<file path="src/rtl/add64_seq_ctrl.sv">
// Sequencer for a 64-bit ripple adder: gathers eight 16-bit beats into A/B,
// waits for the adder to settle, then hands the captured sum downstream.
module add64_seq_ctrl #(
  parameter int unsigned SETTLE_CYCLES = 4
) (
  input  logic        clk,
  input  logic        rst,
  input  logic        in_valid,
  output logic        in_ready,
  input  logic [15:0] in_data,
  input  logic        in_cin,
  output logic [63:0] A_out,
  output logic [63:0] B_out,
  output logic        Cin_out,
  input  logic [63:0] Sum_in,
  input  logic        Cout_in,
  output logic        res_valid,
  input  logic        res_ready,
  output logic [63:0] res_sum,
  output logic        res_cout,
  output logic [15:0] op_count
);

  localparam int unsigned BEAT_W   = 3;
  localparam int unsigned SETTLE_W = 8;
  // A zero settle time would never let the counter hit 1; clamp it to one cycle.
  localparam int unsigned SETTLE_EFF = (SETTLE_CYCLES == 0) ? 1 : SETTLE_CYCLES;
  localparam logic [SETTLE_W-1:0] SETTLE_INIT = SETTLE_W'(SETTLE_EFF);
  localparam logic [BEAT_W-1:0]   LAST_BEAT   = BEAT_W'(7);

  typedef enum logic [1:0] {
    LOAD   = 2'd0,
    SETTLE = 2'd1,
    DONE   = 2'd2
  } state_t;

  state_t              state, state_next;
  logic [BEAT_W-1:0]   beat;
  logic [SETTLE_W-1:0] settle_cnt;
  logic                accept;
  logic                settle_end;
  logic                consume;

  // State register
  always_ff @(posedge clk or posedge rst) begin
    if (rst) state <= LOAD;
    else     state <= state_next;
  end

  // Next-state and handshake decode
  always_comb begin
    state_next = state;
    in_ready   = 1'b0;
    res_valid  = 1'b0;
    accept     = 1'b0;
    settle_end = 1'b0;
    consume    = 1'b0;
    case (state)
      LOAD: begin
        in_ready = 1'b1;
        accept   = in_valid;
        if (in_valid && (beat == LAST_BEAT)) state_next = SETTLE;
      end
      SETTLE: begin
        settle_end = (settle_cnt <= SETTLE_W'(1));
        if (settle_end) state_next = DONE;
      end
      DONE: begin
        res_valid = 1'b1;
        consume   = res_ready;
        if (res_ready) state_next = LOAD;
      end
      default: state_next = LOAD;
    endcase
  end

  // Operand assembly, settle timing, result capture and op counting
  always_ff @(posedge clk or posedge rst) begin
    if (rst) begin
      beat       <= '0;
      settle_cnt <= '0;
      A_out      <= '0;
      B_out      <= '0;
      Cin_out    <= 1'b0;
      res_sum    <= '0;
      res_cout   <= 1'b0;
      op_count   <= '0;
    end else begin
      if (accept) begin
        beat <= beat + BEAT_W'(1);
        if (beat == '0) Cin_out <= in_cin;
        // Little-endian halfwords: beats 0..3 fill A, 4..7 fill B.
        if (!beat[2]) A_out[{beat[1:0], 4'b0000} +: 16] <= in_data;
        else          B_out[{beat[1:0], 4'b0000} +: 16] <= in_data;
        if (beat == LAST_BEAT) settle_cnt <= SETTLE_INIT;
      end
      if (state == SETTLE) begin
        settle_cnt <= settle_cnt - SETTLE_W'(1);
        if (settle_end) begin
          res_sum  <= Sum_in;
          res_cout <= Cout_in;
        end
      end
      if (consume) op_count <= op_count + 16'd1;
    end
  end

endmodule

</file>
<file path="config.mk">
export PLATFORM = ihp-sg13g2
export DESIGN_NAME = add64_seq_ctrl
export DESIGN_NICKNAME = d
export VERILOG_FILES = /design/src/rtl/add64_seq_ctrl.sv
export SDC_FILE = /design/constraint.sdc
export NUM_CORES = 1
export LEC_CHECK = 0
export BUFFER_PORTS_ARGS = -buffer_cell sg13g2_buf_2
export CAP_MARGIN = 20
export CORE_ASPECT_RATIO = 0.6
export CORE_MARGIN = 22
export CORE_UTILIZATION = 55
export DETAILED_ROUTE_END_ITERATION = 8
export PLACE_DENSITY = 0.92
export SYNTH_ARGS = -nofsm -noshare
export SYNTH_HDL_FRONTEND = slang
export SYNTH_SLANG_ARGS = --single-unit
</file>
<file path="constraint.sdc">
create_clock -name clk -period 8.07 [get_ports clk]
set_input_delay 0 -clock clk [delete_from_list [all_inputs] [get_ports clk]]
set_output_delay 0 -clock clk [all_outputs]
set_load 0.005 [all_outputs]
</file>
==> impl_metrics.yaml, run 1 <==
clock_tree:
  tritoncts: "built"
  clockBufferDepth: 3
  clock-sinks: 223
  clk_pin_slew_ns: 0.03
  cts_resized: 0
  cts.root.buffer_cell: "buf_8"
  cts_setup_buffers: 0
  insertion_delay_ns: 0.29
  numCtsBuffers: 33
  htreeDepth: 2
worst_setup_path:
  r2r.worst_path.cells: 8
  endpoint: "res_sum[27]"
  crit_chain: "or4_1 > nor3_2 > nand3_1 > buf_1 > buf_1 > buf_1 > buf_1 > mux2_1"
  crit_required_ns: 8.24
  crit_path_frequent_cell: "buf_1"
  critical_path_arrival_ns: 2.24
  critPathMaxFanout: 8
  startpoint_type: "register"
  cpMaxStageDelayCell: "or4_1"
  max_stage_delay_ns: 0.29
  path_class: "reg2reg"
  r2r-end: "res_sum[27]"
  r2r_slack_ns: 5.99
  crit_start: "settle_cnt[4]"
  r2r_start: "settle_cnt[4]"
  setup.worst_path.end_class: "register"
power:
  worst_ir_drop_vdd_mv: 1.58
  seq_power_share_pct: 57.5
  comb_power_share_pct: 22.4
  power_density_mw_per_mm2: 198
  internal-power_uw: 3310
  power_frac_clock_pct: 20.1
  netSwitchingPower_uw: 907
  leakagePower_uw: 0.663
  swShare_pct: 21.5
grt:
  grt_max_degree: 9
  first_global_vias: 6653
  grt_pass1_wl_um: 58000
  grtUsageTotal_pct: 11.2
  overflow: 0
  antenna_found_initial: 0
logic_synthesis:
  syn_inst: 559
  synthFlopType: "dfrbpq_1"
  ys_warn_count: 1
  synth_top_area_share_pct: 67.7
  synth_commonest_cells: "223 x dfrbpq_1, 197 x mux2_1, 19 x buf_1, 16 x xnor2_1, 14 x buf_4"
  synth_area_leader_cell: "dfrbpq_1"
  synth_most_common_cell: "dfrbpq_1"
  synthDistinctLibCells: 30
  syn_area_mm2: 0.0161
  syn_nets: 645
  yosysSeqAreaShare_pct: 67.7
  synth_area_per_cell_um2: 28.9
  synth-seq-cells: 223
  synth.top_cells.by_area: "dfrbpq_1 68%, mux2_1 22%, xnor2_1 1.4%"
sta:
  max_freq_mhz: 482
  rsz0062_at_grt: "no"
  fin_setup_tns_ns: 0
  drv_fanout: 0
  finalCritPeriodShare_pct: 25.7
  worst_slew_pin_slew_ns: 0.394
  clock_skew_ns: 0.00816
  hold_violations: 0
  worst_slack_ns: 5.99
  setup_viol: 0
  slew_viol_final: 0
  period_minus_slack_ns: 2.08
  max_slew_margin_pct: 84.3
drt:
  drtIter0Drc: 299
  drt-total-wl_um: 40900
  drtAntennaViolNets: 0
  wl_metal3_um: 18000
  dr_wl_metal4_um: 1490
  routedLengthmetal2_um: 21400
  wl_per_cell_um: 41.3
  drc: 0
  vias: 6241
  dr.pass1.iters: 4
  vias_per_cell: 6.30
placed_design:
  place_ws_ns: 6.04
  place_congestion: 0.638
  portBuffers: 297
  hpwl_um: 28800
die:
  rows: 34
  core_mm2: 0.0284
  start_util_pct: 56.9
  nWellTaps: 0
  dieHeight_um: 177
  die_w_um: 265
  ios: 298
  die_area_mm2: 0.0469
layout:
  fin_nets: 1078
  fillers: 967
  area_growth_pct: 32.4
  diodes: 0
  final_layout_size_suffix_gt1_share_pct: 33.8
run_status:
  status: "completed"
hold_path:
  hold_path_class: "in2async"
flow_run:
  cap_violations: 0
## worst max-delay path, delay by kind of cell, from the launching register on
family                 cells  cell delay, ns
multiplexers               1            0.20
AND/OR/NAND/NOR            3            0.69
flip-flops                 1            0.19
buffers and inverters      4            0.88
## state kept, by name (all words and copies together), names as in the netlist, 2 cells and up
| name | flops |
|---|---|
| res_sum | 64 |
| state | 2 |
| settle_cnt | 8 |
| A_out | 64 |
| beat | 3 |
| B_out | 64 |
| op_count | 16 |
## per-layer routing
| metal | vias up | GRT usage, % | part of all wire (%) |
|---|---|---|---|
| Metal1 | 2985 | - | - |
| Metal2 | 3082 | 27.7 | 52 |
| Metal3 | 174 | 17.6 | 44 |
| Metal4 | 0 | 0.591 | 3.6 |
| Metal5 | - | 0 | 0 |
## layout make-up
type	instances	area (um2)	area share, %
clock buffer	33	1390	6.49
timing repair buffer	442	4510	21.1
clock inverter	1	5.44	0.0255
inverter	8	49.0	0.229
sequential	223	10900	51.1
multi-input combinational	284	4500	21.1
## power groups by stage
stage | clock network (uW) | registers [uW] | logic [uW]
floorplan | 0 | 2380 | 424
global placement | 0 | 2400 | 881
detailed placement | 0 | 2410 | 908
CTS | 848 | 2410 | 939
global route | 891 | 2460 | 1020
finish | 850 | 2430 | 946
## logic make-up after synthesis
kind of cell,count (synthesis),share of synthesized area (%)
compound gates,8,0.472
xor+xnor,18,1.62
buf+inv,52,4.43
flops,223,67.7
mux,197,22.1
simple gates,61,3.65
## worst min-delay path by stage
stage,startpoint,depth (start not counted),to
after detailed placement,Sum_in[47],2,res_sum[47]
after global placement,Sum_in[36],2,res_sum[36]
after CTS,rst,2,res_sum[16]
after floorplan,res_ready,2,op_count[1]
final,rst,2,res_sum[16]
after global routing,rst,2,res_sum[17]
## cell usage in the layout (no fill, tap or decap), types with 2 or more instances in the layout
cell | synthesis | final
and2_1 | 3 | 3
and4_1 | 2 | 2
buf_1 | 19 | 61
buf_16 | 5 | 28
buf_2 | 3 | 297
buf_8 | 3 | 5
dfrbpq_1 | 223 | 223
dlygate4sd3_1 | 0 | 84
inv_1 | 7 | 8
mux2_1 | 197 | 197
nand2_1 | 9 | 9
nand2b_1 | 4 | 4
nand3_1 | 13 | 13
nand3b_1 | 2 | 2
nand4_1 | 5 | 5
nor2_1 | 8 | 8
nor2b_1 | 2 | 2
nor3_1 | 2 | 2
nor3_2 | 3 | 3
nor4_1 | 3 | 3
o21ai_1 | 6 | 6
or2_1 | 2 | 2
xnor2_1 | 16 | 16
xor2_1 | 2 | 2
## through the flow
| step | hold slack [ns] | instances | utilization [%] | area, um2 | power [uW] |
|---|---|---|---|---|---|
| 2_1_floorplan | 0.123 | 559 | - | 16100 | 2800 |
| 3_5_place_dp | 0.194 | 873 | 65.6 | 18600 | 3320 |
| 5_1_grt | 0.0562 | 991 | 75.3 | 21400 | 4370 |
| 3_3_place_gp | 0.192 | 873 | 65.6 | 18600 | 3280 |
| 4_1_cts | 0.0511 | 991 | 75.3 | 21400 | 4200 |
| 6_report | 0.0580 | 991 | 75.3 | 21400 | 4220 |
## timing repair
action / CTS / global route
hold buffers: 84 / 0
endpoints found under the hold margin: 189 / 0
setup endpoints to repair: 0 / 0
No activity file was read; power rests on OpenSTA's default activity.
==> inputs of run 2 (changes only) <==
- CORE_UTILIZATION: 55 -> 46
- PLACE_DENSITY: 0.92 -> 0.82
- clock period: 8.07 -> 1.86 ns (I/O delays scaled with it)
==> run 2 against run 1 <==
- die area rose by 15%
- sequential cell count did not move
- largest cell class unchanged
- global-route usage fell by 2.0 points
- critical path type unchanged
- register-to-register slack got worse by 5.7 ns
- maximum frequency rose by 36%
- combinational power rose to 4.3 times the previous value
==> impl_metrics.yaml, run 2 (synthesized netlist as in run 1, its figures left out) <==
placed_design:
  hpwl_um: 28600
  place_congestion: 0.614
  portBuffers: 297
  dpl.cell_count: 883
worst_setup_path:
  r2r.worst_path.cells: 7
  path_class: "reg2reg"
  crit_start: "settle_cnt[4]"
  crit_required_ns: 2.03
  critical_path_arrival_ns: 1.69
  setup.worst_path.end_class: "register"
  critPathMaxFanout: 8
  r2r_start: "settle_cnt[4]"
  startpoint_type: "register"
  r2r-end: "res_sum[40]"
  r2r_slack_ns: 0.34
sta:
  hold_violations: 0
  max_slew_margin_pct: 84.4
  slew_viol_final: 0
  hold_ws_ns: 0.108
  drv_fanout: 0
  max_freq_mhz: 657
  worst_slew_pin_slew_ns: 0.392
  finalCritPeriodShare_pct: 81.8
  clock_skew_ns: 0.00891
  period_minus_slack_ns: 1.52
  setup_viol: 0
  fin_setup_tns_ns: 0
  rsz0062_at_grt: "no"
grt:
  first_global_vias: 6607
  grtUsageTotal_pct: 9.16
  grt_pass1_wl_um: 55700
  grt_max_degree: 9
  overflow: 0
  antenna_found_initial: 0
drt:
  vias_per_cell: 6.04
  drt-total-wl_um: 38800
  vias: 6049
  drc: 0
  dr.pass1.iters: 4
  wl_per_cell_um: 38.8
  drtAntennaViolNets: 0
  drtIter0Drc: 274
clock_tree:
  clock-sinks: 223
  htreeDepth: 2
  numCtsBuffers: 33
  cts.root.buffer_cell: "buf_8"
  insertion_delay_ns: 0.29
  cts_resized: 0
  clockBufferDepth: 3
  cts_setup_buffers: 0
  clk_pin_slew_ns: 0.03
  tritoncts: "built"
flow_run:
  cap_violations: 0
layout:
  fin_nets: 1088
  area_growth_pct: 33.0
  final_common_cell: "buf_2"
  final_layout_size_suffix_gt1_share_pct: 34.4
  instances_no_fill: 1001
  diodes: 0
  layout_common_cells: "305 x buf_2, 223 x dfrbpq_1, 197 x mux2_1, 84 x dlygate4sd3_1, 63 x buf_1"
  top_regs: "A_out (64), B_out (64), res_sum (64)"
die:
  ios: 298
  dieHeight_um: 189
  die_w_um: 286
  core_mm2: 0.0347
  rows: 38
  nWellTaps: 0
  start_util_pct: 46.5
  die_area_mm2: 0.0540
hold_path:
  hold_path_class: "in2async"
power:
  power_density_mw_per_mm2: 845
  internal-power_uw: 14400
  seq_power_share_pct: 57.5
  worst_ir_drop_vdd_mv: 9.15
  power_frac_clock_pct: 20.2
  leakagePower_uw: 1.04
  totalPowerFinal_uw: 18200
  netSwitchingPower_uw: 3760
  swShare_pct: 20.7
  comb_power_share_pct: 22.3
run_status:
  status: "completed"
run 2: power groups by stage:
| stage | clock [uW] | combinational, uW | sequential, uW |
|---|---|---|---|
| after CTS | 3700 | 4060 | 10400 |
| after global placement | 0 | 3850 | 10400 |
| after floorplan | 0 | 1840 | 10200 |
| after global routing | 3860 | 4370 | 10600 |
| final | 3670 | 4040 | 10400 |
| after detailed placement | 0 | 3960 | 10400 |
run 2: worst max-delay path by stage:
stage,to,slack (ns),depth (start not counted)
after floorplan,A_out[0],0.67,1
after global placement,A_out[54],0.43,6
after detailed placement,A_out[36],0.38,5
after CTS,A_out[51],0.37,6
after global routing,res_sum[43],0.24,7
final,res_sum[40],0.34,7
run 2: per-layer routing:
layer   global-route usage (%)  routed length (um)  vias to the layer above
Metal2                    22.0               20500                     2955
Metal3                    15.2               17700                       91
Metal1                       -                   -                     3001
Metal5                       0                   5                        -
Metal4                   0.224                 627                        2
run 2: timing repair:
item | CTS | global route
hold buffers | 84 | 0
endpoints found under the setup margin | 0 | 0
endpoints found under the hold margin | 194 | 0
run 2: cell type report:
type                            instances  area (um2)
Fill cell                            1530       13200
Sequential cell                       223       10900
Timing Repair Buffer                  452        4600
Multi-Input combinational cell        284        4500
Clock buffer                           33        1390
Inverter                                8        54.4
Clock inverter                          1        5.44
run 2: critical path, stage by stage, from the launching register on:
cell      delay [ns]
dfrbpq_1        0.19
or4_1           0.29
nor3_2          0.11
nand3_1         0.12
buf_1           0.14
buf_1           0.16
buf_1           0.21
mux2_1          0.19
run 2: per-stage QoR:
stage	util, %	area, um2	setup WS [ns]
6_report	61.9	21500	0.338
5_1_grt	61.9	21500	0.241
4_1_cts	61.9	21500	0.366
3_5_place_dp	53.9	18700	0.376
3_3_place_gp	53.9	18700	0.427
2_1_floorplan	-	16100	0.672
==> inputs of run 3 (changes only) <==
- clock period: 1.86 -> 1.35 ns (I/O delays scaled with it)
==> run 3 against run 2 <==
- cell count is 1.9% higher
- clock power is 38% higher
- sequential power is 38% higher
- highest routed layer unchanged
- via count is 1.2% higher
- sequential share of layout area is 0.73 points lower
==> impl_metrics.yaml, run 3 (synthesized netlist as in run 1, its figures left out) <==
die:
  ios: 298
  rows: 38
  core_mm2: 0.0347
  die_w_um: 286
  die_area_mm2: 0.0540
  dieHeight_um: 189
  nWellTaps: 0
  start_util_pct: 46.5
placed_design:
  hpwl_um: 27800
  portBuffers: 297
  dpl.cell_count: 899
  placed_area_mm2: 0.0190
  place_congestion: 0.619
power:
  leakagePower_uw: 1.03
  worst_ir_drop_vdd_mv: 20.3
  power_density_mw_per_mm2: 1150
clock_tree:
  insertion_delay_ns: 0.29
  clock-sinks: 223
  cts.root.buffer_cell: "buf_8"
  clk_pin_slew_ns: 0.03
  numCtsBuffers: 33
  clockBufferDepth: 3
  tritoncts: "built"
  htreeDepth: 2
worst_setup_path:
  max_stage_delay_ns: 0.26
  critPathMaxFanout: 8
  critical_path_arrival_ns: 1.45
  startpoint_type: "register"
  crit_chain: "or4_1 > nor3_2 > nand3_1 > buf_2 > buf_2 > mux2_1"
  path_class: "reg2reg"
  crit_required_ns: 1.51
  cpMaxStageDelayCell: "or4_1"
  cp_num_buf_inv: 2
  crit_family: "simple AND/OR/NAND/NOR gates"
  setup.worst_path.end_class: "register"
  crit_path_frequent_cell: "buf_2"
sta:
  finalCritPeriodShare_pct: 95.5
  max_freq_mhz: 775
  setup_viol: 0
  period_minus_slack_ns: 1.29
  fin_setup_tns_ns: 0
  hold_ws_ns: 0.0976
  worst_slew_pin_slew_ns: 0.313
  hold_violations: 0
  max_slew_margin_pct: 87.5
  rsz0062_at_grt: "no"
  drv_fanout: 0
  slew_viol_final: 0
  clock_skew_ns: 0.0127
layout:
  fin_nets: 1107
  final_core_util_pct: 62.8
  area_growth_pct: 34.9
  diodes: 0
  instances_no_fill: 1020
  final_layout_size_suffix_gt1_share_pct: 35.9
  final_common_cell: "buf_2"
  layout_common_cells: "313 x buf_2, 223 x dfrbpq_1, 197 x mux2_1, 84 x dlygate4sd3_1, 61 x buf_1"
  fin_area_mm2: 0.0218
  top_regs: "A_out (64), B_out (64), res_sum (64)"
drt:
  vias: 6123
  drtIter0Drc: 272
  drc: 0
  wl_per_cell_um: 37.6
  drt-total-wl_um: 38400
  dr.pass1.iters: 4
  vias_per_cell: 6.00
  drtAntennaViolNets: 0
grt:
  grt_util_metal3_pct: 15.3
  metal2_usage_pct: 21.5
  first_global_vias: 6709
  grt_pass1_wl_um: 55300
  grtUsageTotal_pct: 9.10
  top_usage_layer: "Metal2"
  metal4_usage_pct: 0.208
  overflow: 0
  grt_max_degree: 9
  antenna_found_initial: 0
hold_path:
  hold_path_class: "in2async"
run_status:
  status: "completed"
flow_run:
  cap_violations: 0
## run 3: path summary, 6_finish.rpt
check | startpoint | endpoint | slack [ns] | depth (start not counted)
worst min-delay path | rst | res_sum[62] | 0.1 | 3
worst max-delay path | settle_cnt[4] | res_sum[62] | 0.06 | 6
min in group clk | Sum_in[46] | res_sum[46] | 0.26 | 3
worst max register to register | settle_cnt[4] | res_sum[62] | 0.06 | 6
max in group asynchronous | rst | res_sum[22] | 0.81 | 5
worst min register to register | op_count[15] | op_count[15] | 0.27 | 1
## run 3: routing by layer
metal	vias up	routed length [um]
Metal5	-	45
Metal4	2	603
Metal3	88	17700
Metal2	2981	20100
Metal1	3052	-
## run 3: stage by stage
stage,setup WS [ns],total power (uW)
final,0.0605,25100
after global routing,0.00152,26100
after CTS,0.000814,25100
after detailed placement,-0.0104,19900
after global placement,0.0374,19700
after floorplan,0.162,16600
## run 3: area by class of cell
| class | count | area, um2 |
|---|---|---|
| clock buffers | 33 | 1390 |
| clock inverters | 1 | 5.44 |
| fillers | 1500 | 12900 |
| inverters | 8 | 54.4 |
| multi-input cells | 284 | 4510 |
| flip-flops and latches | 223 | 10900 |
| repair buffers | 471 | 4900 |
## run 3: what timing repair did
action	CTS	global route
hold buffers	84	0
pin swaps	0	2
setup buffers	0	3
endpoints found under the hold margin	192	0
gates resized for setup	2	7
setup endpoints to repair	5	69
## run 3: where the power goes
part | total (uW) | switching (uW) | internal, uW
sequential | 14300 | 1200 | 13100
combinational | 5710 | 2190 | 3520
clock | 5050 | 1780 | 3270
## run 3: tightest hold or removal path, delay by kind of cell
kind	cells	cell delay, ns
buffers and inverters	3	0.26
